==> src/rtl/instr_encoder_if.sv <==
`default_nettype none
// ============================================================================
// Module      : instr_encoder_if
// Description : Field-beat input, memory-write output and status bundle
//               for the instruction encoder.
// Revision    : 1.0
// ============================================================================
interface instr_encoder_if #(
    parameter int ADDR_W = 15
);
    logic              start;
    logic [ADDR_W-1:0] base_addr;
    logic              in_valid;
    logic              in_ready;
    logic [3:0]        opcode;
    logic [2:0]        funct3;
    logic [6:0]        funct7;
    logic [5:0]        rs1;
    logic [5:0]        rs2;
    logic [5:0]        rd;
    logic [31:0]       imm;
    logic              out_valid;
    logic              out_ready;
    logic [ADDR_W-1:0] out_addr;
    logic [31:0]       out_data;
    logic              busy;
    logic              done;
    logic              err;
    logic [7:0]        err_cnt;
    logic [15:0]       err_idx;

    modport slave (
        input  start, base_addr, in_valid, opcode, funct3, funct7,
               rs1, rs2, rd, imm, out_ready,
        output in_ready, out_valid, out_addr, out_data,
               busy, done, err, err_cnt, err_idx
    );

    modport master (
        output start, base_addr, in_valid, opcode, funct3, funct7,
               rs1, rs2, rd, imm, out_ready,
        input  in_ready, out_valid, out_addr, out_data,
               busy, done, err, err_cnt, err_idx
    );
endinterface
`default_nettype wire

==> src/rtl/instr_encoder.sv <==
`default_nettype none
// ============================================================================
// Module      : instr_encoder
// Description : Packs instruction field beats into 32-bit words and streams
//               them to instruction memory through an output FIFO.
// Revision    : 1.0
// ============================================================================
module instr_encoder #(
    parameter int FIFO_DEPTH = 4,
    parameter int ADDR_W     = 15
) (
    input  wire logic     clk,
    input  wire logic     rst,
    instr_encoder_if.slave bus
);
    localparam int PTR_W = (FIFO_DEPTH > 1) ? $clog2(FIFO_DEPTH) : 1;
    localparam int CNT_W = $clog2(FIFO_DEPTH + 1);
    localparam logic [CNT_W-1:0] C_DEPTH = CNT_W'(FIFO_DEPTH);
    localparam logic [CNT_W-1:0] C_ONE   = CNT_W'(1);

    typedef enum logic [1:0] {
        S_IDLE  = 2'd0,
        S_LOAD  = 2'd1,
        S_DRAIN = 2'd2,
        S_DONE  = 2'd3
    } state_t;

    state_t            state_q, state_d;
    logic [ADDR_W-1:0] addr_q, addr_d;
    logic [15:0]       beat_q, beat_d;
    logic              err_q, err_d;
    logic [7:0]        err_cnt_q, err_cnt_d;
    logic [15:0]       err_idx_q, err_idx_d;
    logic [CNT_W-1:0]  count_q, count_d;
    logic [PTR_W-1:0]  wr_ptr_q, wr_ptr_d;
    logic [PTR_W-1:0]  rd_ptr_q, rd_ptr_d;
    logic [31:0]       fifo_mem_q [FIFO_DEPTH];

    logic [31:0] w_word;
    logic        w_enc_err;
    logic        w_in_ready;
    logic        w_accept;
    logic        w_push;
    logic        w_pop;

    // Field packer plus range checks; immediate bits override rs2/funct7/rd
    // slots depending on the instruction form.
    always_comb begin
        w_word    = 32'h0;
        w_enc_err = 1'b0;
        case (bus.opcode)
            4'h0, 4'hD: begin
                w_word = {bus.funct7, bus.rs2, bus.rs1, bus.funct3, bus.rd, bus.opcode};
            end
            4'h1, 4'h2, 4'h3, 4'h4, 4'h5, 4'hB: begin
                w_word    = {bus.imm[11], bus.imm[11:0], bus.rs1, bus.funct3, bus.rd, bus.opcode};
                w_enc_err = !((&bus.imm[31:11]) || !(|bus.imm[31:11]));
            end
            4'h6, 4'hC: begin
                w_word    = {bus.imm[11], bus.imm[11:6], bus.rs2, bus.rs1, bus.funct3,
                             bus.imm[5:0], bus.opcode};
                w_enc_err = !((&bus.imm[31:11]) || !(|bus.imm[31:11]));
            end
            4'h7: begin
                w_word    = {bus.imm[13], bus.imm[13:8], bus.rs2, bus.rs1, bus.funct3,
                             bus.imm[7:2], bus.opcode};
                w_enc_err = !((&bus.imm[31:13]) || !(|bus.imm[31:13])) || (|bus.imm[1:0]);
            end
            4'h8, 4'h9: begin
                w_word    = {{2{bus.imm[31]}}, bus.imm[31:12], bus.rd, bus.opcode};
                w_enc_err = |bus.imm[11:0];
            end
            4'hA: begin
                w_word    = {{2{bus.imm[21]}}, bus.imm[21:2], bus.rd, bus.opcode};
                w_enc_err = !((&bus.imm[31:21]) || !(|bus.imm[31:21])) || (|bus.imm[1:0]);
            end
            default: begin
                w_enc_err = 1'b1;
            end
        endcase
    end

    // in_ready looks only at registered occupancy, so a same-cycle pop
    // cannot open the input.
    assign w_in_ready = (state_q == S_LOAD) && (count_q < C_DEPTH);
    assign w_accept   = bus.in_valid && w_in_ready;
    assign w_push     = w_accept && !w_enc_err;
    assign w_pop      = (count_q != '0) && bus.out_ready;

    always_comb begin
        state_d   = state_q;
        addr_d    = addr_q;
        beat_d    = beat_q;
        err_d     = err_q;
        err_cnt_d = err_cnt_q;
        err_idx_d = err_idx_q;
        wr_ptr_d  = wr_ptr_q;
        rd_ptr_d  = rd_ptr_q;
        count_d   = count_q + CNT_W'(w_push) - CNT_W'(w_pop);

        if (w_push) begin
            wr_ptr_d = wr_ptr_q + 1'b1;
        end
        if (w_pop) begin
            rd_ptr_d = rd_ptr_q + 1'b1;
            addr_d   = addr_q + 1'b1;
        end

        case (state_q)
            S_IDLE, S_DONE: begin
                if (bus.start) begin
                    state_d   = S_LOAD;
                    addr_d    = bus.base_addr;
                    beat_d    = 16'h0;
                    err_d     = 1'b0;
                    err_cnt_d = 8'h0;
                    err_idx_d = 16'h0;
                end
            end
            S_LOAD: begin
                if (w_accept) begin
                    beat_d = beat_q + 16'h1;
                    if (w_enc_err) begin
                        err_d = 1'b1;
                        if (err_cnt_q != 8'hFF) begin
                            err_cnt_d = err_cnt_q + 8'h1;
                        end
                        if (!err_q) begin
                            err_idx_d = beat_q;
                        end
                    end else if (w_word == 32'h0) begin
                        state_d = S_DRAIN;
                    end
                end
            end
            S_DRAIN: begin
                if (w_pop && (count_q == C_ONE)) begin
                    state_d = S_DONE;
                end
            end
            default: begin
                state_d = S_IDLE;
            end
        endcase
    end

    always_ff @(posedge clk) begin
        if (rst) begin
            state_q   <= S_IDLE;
            addr_q    <= '0;
            beat_q    <= 16'h0;
            err_q     <= 1'b0;
            err_cnt_q <= 8'h0;
            err_idx_q <= 16'h0;
            count_q   <= '0;
            wr_ptr_q  <= '0;
            rd_ptr_q  <= '0;
        end else begin
            state_q   <= state_d;
            addr_q    <= addr_d;
            beat_q    <= beat_d;
            err_q     <= err_d;
            err_cnt_q <= err_cnt_d;
            err_idx_q <= err_idx_d;
            count_q   <= count_d;
            wr_ptr_q  <= wr_ptr_d;
            rd_ptr_q  <= rd_ptr_d;
        end
    end

    // Storage needs no reset: occupancy and pointers define what is valid.
    always_ff @(posedge clk) begin
        if (w_push && !rst) begin
            fifo_mem_q[wr_ptr_q] <= w_word;
        end
    end

    assign bus.in_ready  = w_in_ready;
    assign bus.out_valid = (count_q != '0);
    assign bus.out_data  = fifo_mem_q[rd_ptr_q];
    assign bus.out_addr  = addr_q;
    assign bus.busy      = (state_q == S_LOAD) || (state_q == S_DRAIN);
    assign bus.done      = (state_q == S_DONE);
    assign bus.err       = err_q;
    assign bus.err_cnt   = err_cnt_q;
    assign bus.err_idx   = err_idx_q;
endmodule
`default_nettype wire

==> src/flat_wrapper.sv <==
// flat-port wrapper written by rule: the top's interface ports become plain ports
module instr_encoder_flat 
#(
    parameter int FIFO_DEPTH = 4,
    parameter int ADDR_W     = 15
)
  (clk, rst, bus_start, bus_base_addr, bus_in_valid, bus_opcode, bus_funct3, bus_funct7, bus_rs1, bus_rs2, bus_rd, bus_imm, bus_out_ready, bus_in_ready, bus_out_valid, bus_out_addr, bus_out_data, bus_busy, bus_done, bus_err, bus_err_cnt, bus_err_idx);
  instr_encoder_if #(.ADDR_W(ADDR_W)) bus_i ();
  input  wire logic clk;
  input  wire logic rst;
  input wire logic [$bits(bus_i.start)-1:0] bus_start;
  input wire logic [$bits(bus_i.base_addr)-1:0] bus_base_addr;
  input wire logic [$bits(bus_i.in_valid)-1:0] bus_in_valid;
  input wire logic [$bits(bus_i.opcode)-1:0] bus_opcode;
  input wire logic [$bits(bus_i.funct3)-1:0] bus_funct3;
  input wire logic [$bits(bus_i.funct7)-1:0] bus_funct7;
  input wire logic [$bits(bus_i.rs1)-1:0] bus_rs1;
  input wire logic [$bits(bus_i.rs2)-1:0] bus_rs2;
  input wire logic [$bits(bus_i.rd)-1:0] bus_rd;
  input wire logic [$bits(bus_i.imm)-1:0] bus_imm;
  input wire logic [$bits(bus_i.out_ready)-1:0] bus_out_ready;
  output wire logic [$bits(bus_i.in_ready)-1:0] bus_in_ready;
  output wire logic [$bits(bus_i.out_valid)-1:0] bus_out_valid;
  output wire logic [$bits(bus_i.out_addr)-1:0] bus_out_addr;
  output wire logic [$bits(bus_i.out_data)-1:0] bus_out_data;
  output wire logic [$bits(bus_i.busy)-1:0] bus_busy;
  output wire logic [$bits(bus_i.done)-1:0] bus_done;
  output wire logic [$bits(bus_i.err)-1:0] bus_err;
  output wire logic [$bits(bus_i.err_cnt)-1:0] bus_err_cnt;
  output wire logic [$bits(bus_i.err_idx)-1:0] bus_err_idx;
  assign bus_i.start = bus_start;
  assign bus_i.base_addr = bus_base_addr;
  assign bus_i.in_valid = bus_in_valid;
  assign bus_i.opcode = bus_opcode;
  assign bus_i.funct3 = bus_funct3;
  assign bus_i.funct7 = bus_funct7;
  assign bus_i.rs1 = bus_rs1;
  assign bus_i.rs2 = bus_rs2;
  assign bus_i.rd = bus_rd;
  assign bus_i.imm = bus_imm;
  assign bus_i.out_ready = bus_out_ready;
  assign bus_in_ready = bus_i.in_ready;
  assign bus_out_valid = bus_i.out_valid;
  assign bus_out_addr = bus_i.out_addr;
  assign bus_out_data = bus_i.out_data;
  assign bus_busy = bus_i.busy;
  assign bus_done = bus_i.done;
  assign bus_err = bus_i.err;
  assign bus_err_cnt = bus_i.err_cnt;
  assign bus_err_idx = bus_i.err_idx;
  instr_encoder #(.FIFO_DEPTH(FIFO_DEPTH), .ADDR_W(ADDR_W)) u_core (.clk(clk), .rst(rst), .bus(bus_i));
endmodule
==> config.mk <==
export PLATFORM = ihp-sg13g2
export DESIGN_NAME = instr_encoder_flat
export DESIGN_NICKNAME = d
export VERILOG_FILES = /design/src/rtl/instr_encoder_if.sv /design/src/rtl/instr_encoder.sv /design/src/flat_wrapper.sv
export SDC_FILE = /design/constraint.sdc
export NUM_CORES = 1
export LEC_CHECK = 0
export ABC_CLOCK_PERIOD_IN_PS = 3340
export BUFFER_PORTS_ARGS = -buffer_cell sg13g2_buf_1
export CAP_MARGIN = 25
export CORE_AREA = 20 20 271 274
export CTS_BUF_LIST = sg13g2_buf_4 sg13g2_buf_8
export DETAILED_ROUTE_END_ITERATION = 10
export DIE_AREA = 0 0 291 294
export GPL_TIMING_DRIVEN = 0
export SYNTH_ARGS = -nofsm -noshare
export SYNTH_HDL_FRONTEND = slang
export SYNTH_SLANG_ARGS = --single-unit
==> constraint.sdc <==
create_clock -name clk -period 3.34 [get_ports clk]
set_input_delay 0.167 -clock clk [delete_from_list [all_inputs] [get_ports clk]]
set_output_delay 0.167 -clock clk [all_outputs]
set_load 0.01 [all_outputs]
==> flow_summary.toml, run 1 <==
[floorplan]
die_h_um = 294
coreArea_um2 = 62510
fp.dieW_um = 291
die-area_um2 = 85550
taps = 0
ios = 160
rows = 66
start_util_pct = 29.91

[power_and_ir_drop]
power_density_nw_per_um2 = 254.3
p_leak_uw = 2.594
ir_drop_v = 0.005207

[sta]
clock_skew_ns = 0.007682
finalSetupViolations = 0
tightestPinTransition_ns = 0.4483
slew_viol_final = 0
min_period_over_period_pct = 79.43
post-route-min-period_ns = 2.653
tns_ns = 0
clock.fmax_mhz = 376.9
drv_fanout = 1
finalHoldViolCount = 0
rsz0062_at_grt = "no"
slew_headroom_pct = 82.12

[drt]
routed_wl_um = 43080
vias = 8340
wl_metal4_um = 1847
ant_nets = 0
drc_errors = 0
route.metal3.wl_um = 19160
via_per_inst = 5.919
drt_iter0_drc = 417
dr.pass1.iters = 4
wl_metal2_um = 22070
post_drt_wl_per_cell_um = 30.57

[grt]
grt_max_degree = 17
antenna_found_initial = 0
grt_pass1_wl_um = 64290
grt.total_usage_pct = 6.602
grt_overflow = 0
grt_pass1_vias = 8723

[setup_path]
start_kind = "input port"
cp_data_arrival_time_ns = 2.84
path_class = "input port to flop"
endpoint_kind = "flop"
path_max_fanout = 8
cp.required_ns = 3.53

[yosys]
ys_top_cells_by_area = "dfrbpq_1 (51%), mux2_1 (9.5%), mux4_1 (6.5%)"
ys_dominant_reg_cell = "dfrbpq_1"
synth_top_cell_by_area = "dfrbpq_1"
synth.cells.most_frequent = "dfrbpq_1 (195), nand2_1 (115), mux2_1 (98), o21ai_1 (75), nor2_1 (64)"
synth_seq_cells = 195
syn_area_um2 = 18700
yosysTopAreaCellShare_pct = 51.09
yosysSeqAreaShare_pct = 51.09
synth.distinct_cells = 40
synthCells = 964
avgSynthCellArea_um2 = 19.40
ys_warn_count = 1
synth_most_common_cell = "dfrbpq_1"

[finish]
nNetsFinal = 1492
fin_util_pct = 36.35
n_antenna_cell = 0
syn2layout_area_growth_pct = 21.52
drive_gt1_share_pct = 7.594

[worst_hold_path]
hp-class = "input port to flop"

[clock_tree]
cts.reportedPaths.clkPinSlew_ns = 0.03
cts_buffer_depth = 3
clock_latency_ns = 0.31
hold_buffers = 0
cts_setup_buffers = 0
h-tree-depth = 5
tritoncts = "done"
numCtsBuffers = 49
cts_root_buffer = "buf_8"
post_cts_resize_count = 0
clkSinkCount = 195

[job]
maxCapViolations = 0

[run_status]
status = "complete, but fails checks"
failed_checks = "fanout limit"

[placed_design]
port_buffers = 154
place.gp.congestion = 0.5340
hpwl_um = 35010
layout by cell type, fill, tap and decap left out, types with 15 or more instances in the layout:
master    Yosys  layout
buf_4        16      16
a21o_1       18      18
a21oi_1      37      37
buf_8        10      59
buf_1        35     234
inv_1        30      33
a22oi_1      30      30
nand2_1     115     115
o21ai_1      75      75
nand3_1      27      27
xnor2_1      23      23
mux2_1       98      98
nor3_1       15      15
tiehi         1     195
buf_2        17      17
mux4_1       32      32
dfrbpq_1    195     195
nor2_1       64      64
nand2b_1     17      17
flip-flops by register name, summed over array words and instances (netlist names), named ones only:
register and count:
u_core.bus.err 1, u_core.state_q 2, u_core.fifo_mem_q 128, u_core.bus.out_addr 15, u_core.count_q 3, u_core.wr_ptr_q 2, u_core.beat_q 16, u_core.bus.err_idx 16
u_core.bus.err_cnt 8, u_core.rd_ptr_q 2
cell families (layout without fill, tap and decap cells):
| kind of cell | count (synthesis) | count (layout) | synth area share [%] |
|---|---|---|---|
| AO/OA/AOI/OAI | 168 | 168 | 9.019 |
| flip-flops | 195 | 195 | 51.09 |
| AND/OR/NAND/NOR | 324 | 324 | 15.01 |
| multiplexers | 130 | 130 | 16.03 |
| XOR/XNOR | 35 | 35 | 2.717 |
| buffers and inverters | 111 | 362 | 6.085 |
| other | 1 | 195 | 0.03882 |
per-layer routing:
metal   GRT usage, %  share of wire (%)  vias to the layer above
Metal1             -                  -                     4259
Metal2         16.17                 51                     3860
Metal3         10.60                 44                      221
Metal4        0.2687                4.3                        0
Metal5             0                  0                        -
critical path, cell delays in order:
cell	delay [ns]
buf_1	0.09
buf_4	0.12
buf_1	0.16
nor2b_2	0.05
buf_4	0.08
buf_1	0.15
and2_2	0.13
buf_4	0.09
a21o_1	0.11
a221oi_1	0.29
buf_4	0.21
nand4_1	0.16
buf_4	0.12
buf_1	0.27
buf_4	0.16
buf_1	0.26
mux2_1	0.21
where the power goes:
part | total, uW | switching [uW] | internal [uW]
combinational | 606 | 325 | 282
clock | 1760 | 678 | 1080
sequential | 3410 | 52.7 | 3360
final cells by class:
| type | count | area [um2] |
|---|---|---|
| clock buffer | 49 | 1156 |
| fill | 3960 | 39790 |
| sequential | 195 | 9553 |
| buffer | 80 | 967.1 |
| multi-input combinational | 657 | 8000 |
| inverter | 31 | 170.6 |
| timing repair buffer | 199 | 1444 |
| clock inverter | 3 | 16.33 |
| tie | 195 | 1415 |
stage by stage:
step	hold WS [ns]	worst slack (ns)	power [uW]	cells	instance area, um2
3_5_place_dp	0.2756	0.4365	4057	1357	21550
2_1_floorplan	0.2619	1.776	3809	1158	20110
3_3_place_gp	0.2724	1.168	4040	1312	21220
4_1_cts	0.009791	0.7601	5812	1409	22720
6_report	0.04312	0.6870	5779	1409	22720
5_1_grt	0.01536	0.6089	5968	1409	22720
final timing paths:
| check | startpoint | endpoint | slack, ns | cells after the start |
|---|---|---|---|---|
| max | bus_opcode[0] | u_core.fifo_mem_q[2][18]$_DFFE_PP_ | 0.69 | 17 |
| min | bus_base_addr[9] | u_core.bus.out_addr[9]$_SDFF_PP0_ | 0.04 | 3 |
| max reg2reg | u_core.state_q[1]$_SDFFE_PP0P_ | u_core.fifo_mem_q[2][18]$_DFFE_PP_ | 1.31 | 11 |
| min reg2reg | u_core.bus.err_idx[13]$_SDFFE_PP0P_ | u_core.bus.err_idx[13]$_SDFFE_PP0P_ | 0.28 | 2 |
Power figures use the tool's default switching activity.
==> run 2, diff against run 1 <==
- ABC_CLOCK_PERIOD_IN_PS: 3340 -> 2800
- clock period: 3.34 -> 2.8 ns (I/O delays scaled with it)
==> run 2 against run 1 <==
Combinational power up 21%. Clock power is 19% higher. Via count is 0.31% higher. Global-route usage about the same. The flow still finishes with violations (fanout limit). Hold slack worse by 0.0031 ns. Largest cell class unchanged. Highest routed layer unchanged. Worst setup slack got worse by 0.48 ns. Die area did not move. Non-clock buffer count rose by 10. First-iteration DRC count is 0.24% higher. Sequential share of layout area is 0.30 points lower.
==> flow_summary.toml, run 2 (synthesis gave the netlist of run 1 again) <==
[grt]
grt_pass1_wl_um = 64560
grt_overflow = 0
grt_use_metal2_pct = 16.24
grt_max_degree = 17
grt_util_metal3_pct = 10.62
antenna_found_initial = 0
grt_pass1_vias = 8772
gr-usage-metal4_pct = 0.2687
grt-busiest-layer = "Metal2"
grt.total_usage_pct = 6.623

[drt]
ant_nets = 0
routed_wl_um = 43210
dr.pass1.iters = 4
post_drt_wl_per_cell_um = 30.45
via_per_inst = 5.896
vias = 8366
drc_errors = 0
drt_iter0_drc = 418

[floorplan]
start_util_pct = 29.91
rows = 66
ios = 160
die_h_um = 294
fp.dieW_um = 291
taps = 0
die-area_um2 = 85550
coreArea_um2 = 62510

[finish]
largest_register_ffs = 128
nNetsFinal = 1502
stdcell_count = 1419
fillers = 3953
final_cell_mix = "buf_1 (234), dfrbpq_1 (195), tiehi (195)"
fin_util_pct = 36.61
n_antenna_cell = 0
top_register = "u_core.fifo_mem_q"
mostFrequentLayoutCell = "buf_1"
drive_gt1_share_pct = 7.541
syn2layout_area_growth_pct = 22.40

[clock_tree]
h-tree-depth = 5
clock_latency_ns = 0.31
cts_root_buffer = "buf_8"
numCtsBuffers = 49
tritoncts = "done"
cts.reportedPaths.clkPinSlew_ns = 0.03
clkSinkCount = 195
cts_buffer_depth = 3

[job]
maxCapViolations = 0

[placed_design]
port_buffers = 154
hpwl_um = 35010
dp_cells = 1357
place.gp.congestion = 0.5340

[worst_hold_path]
whs_path_depth = 3
hp-class = "input port to flop"

[setup_path]
path_max_fanout = 8
reg2reg_setup_slack_ns = 0.78
path_class = "input port to flop"
cp_data_arrival_time_ns = 2.79
cp.required_ns = 2.99
worst-r2r-cell-count = 11
start_kind = "input port"
endpoint_kind = "flop"

[sta]
finalHoldViolCount = 0
slew_viol_final = 0
clock.fmax_mhz = 385.1
drv_fanout = 1
finalSetupViolations = 0
post-route-min-period_ns = 2.597
tns_ns = 0
tightestPinTransition_ns = 0.4556
slew_headroom_pct = 81.83
min_period_over_period_pct = 92.74
holdWs_ns = 0.04000
rsz0062_at_grt = "no"
clock_skew_ns = 0.007666

[run_status]
failed_checks = "fanout limit"
status = "complete, but fails checks"

[power_and_ir_drop]
finalPower_uw = 6901
power_density_nw_per_um2 = 301.5
p_leak_uw = 2.586
ir_drop_v = 0.006213
## run 2: area by class of cell
type	count	area [um2]	area share, %
sequential	195	9553	41.74
multi-input combinational	657	8000	34.96
timing repair buffer	209	1608	7.025
tie	195	1415	6.184
clock buffer	49	1156	5.050
buffer	80	967.1	4.226
inverter	31	170.6	0.7453
clock inverter	3	16.33	0.07136
## run 2: power by group
group / total (uW) / internal [uW] / switching, uW
combinational: 733 / 343 / 390
clock: 2100 / 1290 / 807
sequential: 4070 / 4010 / 62.8
total: 6900 / 5640 / 1260
## run 2: metal layers
metal	part of all wire, %	routed length [um]
Metal3	44	19110
Metal4	4.3	1877
Metal5	0	0
Metal2	51	22220
## run 2: metrics by stage
step / cell area, um2 / setup WS, ns
final: 22890 / 0.2031
after floorplan: 20110 / 1.263
after global placement: 21220 / 0.6554
after detailed placement: 21550 / -0.07651
after CTS: 22850 / 0.2471
after global routing: 22890 / 0.09587
## run 2: worst paths after layout
| check | startpoint | end |
|---|---|---|
| worst max register to register | u_core.state_q[1]$_SDFFE_PP0P_ | u_core.fifo_mem_q[2][18]$_DFFE_PP_ |
| worst max-delay path | bus_opcode[0] | u_core.fifo_mem_q[2][18]$_DFFE_PP_ |
| worst min register to register | u_core.bus.err_idx[13]$_SDFFE_PP0P_ | u_core.bus.err_idx[13]$_SDFFE_PP0P_ |
| worst min-delay path | bus_base_addr[11] | u_core.bus.out_addr[11]$_SDFF_PP0_ |
## run 2: repair_timing
action	in CTS	in global routing
gates resized for setup	0	0
hold buffers	8	2
setup buffers	0	0
hold endpoints to repair	8	2
## run 2: worst max-delay path: stages
cell	delay, ns
buf_1	0.09
buf_4	0.12
buf_1	0.16
nor2b_2	0.05
buf_4	0.08
buf_1	0.14
and2_2	0.13
buf_4	0.09
a21o_1	0.11
a221oi_1	0.28
buf_4	0.21
nand4_1	0.16
buf_4	0.12
buf_1	0.26
buf_4	0.16
buf_1	0.26
mux2_1	0.21
==> run 3, diff against run 2 <==
- GPL_ROUTABILITY_DRIVEN: not set -> 0
- PLACE_DENSITY: not set -> 0.54
==> run 3 against run 2 <==
The run still ends with fanout limit unresolved. Non-clock buffer count fell by 4. Global-route usage is 0.26 points higher. First-iteration DRC count fell by 1.2%. Total power increased by 0.17%. Hold slack worse by 0.0018 ns. Critical path depth unchanged.
==> flow_summary.toml, run 3 (synthesis gave the netlist of run 1 again) <==
[finish]
fillers = 3978
mostFrequentLayoutCell = "buf_1"
nNetsFinal = 1498
largest_register_ffs = 128
syn2layout_area_growth_pct = 22.05
final_cell_mix = "buf_1 (234), dfrbpq_1 (195), tiehi (195)"
top_register = "u_core.fifo_mem_q"
n_antenna_cell = 0
drive_gt1_share_pct = 7.562

[drt]
post_drt_wl_per_cell_um = 31.49
dr.pass1.iters = 5
routed_wl_um = 44560
vias = 8173
drt_iter0_drc = 413
via_per_inst = 5.776
ant_nets = 0
drc_errors = 0

[setup_path]
crit_chain = "buf_1, buf_4, buf_1, nor2b_2, buf_4, buf_1, and2_2, buf_4, a21o_1, a221oi_1, buf_4, nand4_1, buf_4, buf_1, buf_4, buf_1, mux2_1"
reg2reg_setup_slack_ns = 0.82
endpoint_kind = "flop"
crit_slowest_cell = "buf_1"
r2r-start = "u_core.state_q[1]$_SDFFE_PP0P_"
path_max_fanout = 8
worst-r2r-cell-count = 11
critPathMostFrequentCell = "buf_4"
path_class = "input port to flop"
max_stage_delay_ns = 0.27
cp.required_ns = 2.99
start_kind = "input port"
reg2reg_to = "u_core.fifo_mem_q[2][18]$_DFFE_PP_"
cp_data_arrival_time_ns = 2.67

[sta]
finalHoldViolCount = 0
slew_viol_final = 0
finalSetupViolations = 0
holdWs_ns = 0.03823
min_period_over_period_pct = 88.38
tns_ns = 0
clock.fmax_mhz = 404.1
rsz0062_at_grt = "no"
tightestPinTransition_ns = 0.4559
worst_slack_ns = 0.3252
slew_headroom_pct = 81.82
drv_fanout = 1
post-route-min-period_ns = 2.475
clock_skew_ns = 0.003524

[worst_hold_path]
hold_start = "bus_base_addr[1]"
whs_path_depth = 3
hp-class = "input port to flop"
hold_end = "u_core.bus.out_addr[1]$_SDFF_PP0_"

[clock_tree]
tritoncts = "done"
clock_latency_ns = 0.31
cts.reportedPaths.clkPinSlew_ns = 0.03
post_cts_resize_count = 0
clkSinkCount = 195
numCtsBuffers = 49
cts_setup_buffers = 0
cts_buffer_depth = 3
hold_buffers = 6
cts_root_buffer = "buf_8"
h-tree-depth = 5

[placed_design]
port_buffers = 154
hpwl_um = 35770
dpl_worst_slack_ns = -0.01652

[floorplan]
fp.dieW_um = 291
ios = 160
taps = 0
die_h_um = 294
coreArea_um2 = 62510
die-area_um2 = 85550
rows = 66
start_util_pct = 29.91

[grt]
grt_overflow = 0
grt_pass1_wl_um = 65820
grt_pass1_vias = 8736
antenna_found_initial = 0
grt.total_usage_pct = 6.883
grt_max_degree = 17

[power_and_ir_drop]
ir_drop_v = 0.003808
power_density_nw_per_um2 = 302.9
p_leak_uw = 2.584

[job]
maxCapViolations = 0

[run_status]
status = "complete, but fails checks"
failed_checks = "fanout limit"
[run 3: cell count changes in the layout (fill, tap and decap cells not counted), sizes merged]
cell | before | now
dlygate4sd3 | 10 | 6
[run 3: worst max-delay path, delay by kind of cell]
| family | cells | cell delay, ns |
|---|---|---|
| AOI/OAI and AO/OA | 2 | 0.36 |
| buffers and inverters | 11 | 1.63 |
| muxes | 1 | 0.19 |
| and+or+nand+nor | 3 | 0.32 |
[run 3: where the power goes]
| part | internal [uW] | switching [uW] |
|---|---|---|
| logic | 340 | 391 |
| clock network | 1290 | 821 |
| registers | 4010 | 63.0 |
[run 3: worst max path at each step]
stage          cells after the start          start                                 end
3_5_place_dp                      17  bus_opcode[0]  u_core.fifo_mem_q[2][14]$_DFFE_PP_
5_1_grt                           17  bus_opcode[0]  u_core.fifo_mem_q[2][18]$_DFFE_PP_
2_1_floorplan                     12  bus_opcode[1]  u_core.fifo_mem_q[2][10]$_DFFE_PP_
6_report                          17  bus_opcode[0]  u_core.fifo_mem_q[2][18]$_DFFE_PP_
3_3_place_gp                      11    bus_imm[21]   u_core.fifo_mem_q[2][2]$_DFFE_PP_
4_1_cts                           17  bus_opcode[0]  u_core.fifo_mem_q[2][14]$_DFFE_PP_
[run 3: cell type report]
class	count	area, um2	area share (%)
plain buffers	80	967.1	4.238
clock buffers	49	1156	5.065
clock inverters	3	16.33	0.07156
inverters	31	170.6	0.7474
multi-input cells	657	8000	35.06
flip-flops and latches	195	9553	41.86
tie cells	195	1415	6.202
repair buffers	205	1542	6.758
[run 3: per-layer routing]
layer | wire length [um] | share of wire, % | GRT usage (%) | vias up
Metal3 | 20330 | 46 | 11.38 | 170
Metal4 | 1407 | 3.2 | 0.07606 | 4
Metal2 | 22800 | 51 | 16.64 | 3725
Metal5 | 20 | 0.045 | 0 | -
Metal1 | - | - | - | 4274
[run 3: per-stage QoR]
stage	utilization (%)	total power (uW)	cells	area (um2)
2_1_floorplan	-	4544	1158	20110
3_3_place_gp	33.95	4825	1312	21220
3_5_place_dp	34.47	4842	1357	21550
4_1_cts	36.51	6965	1415	22820
5_1_grt	36.51	7158	1415	22820
6_report	36.51	6913	1415	22820
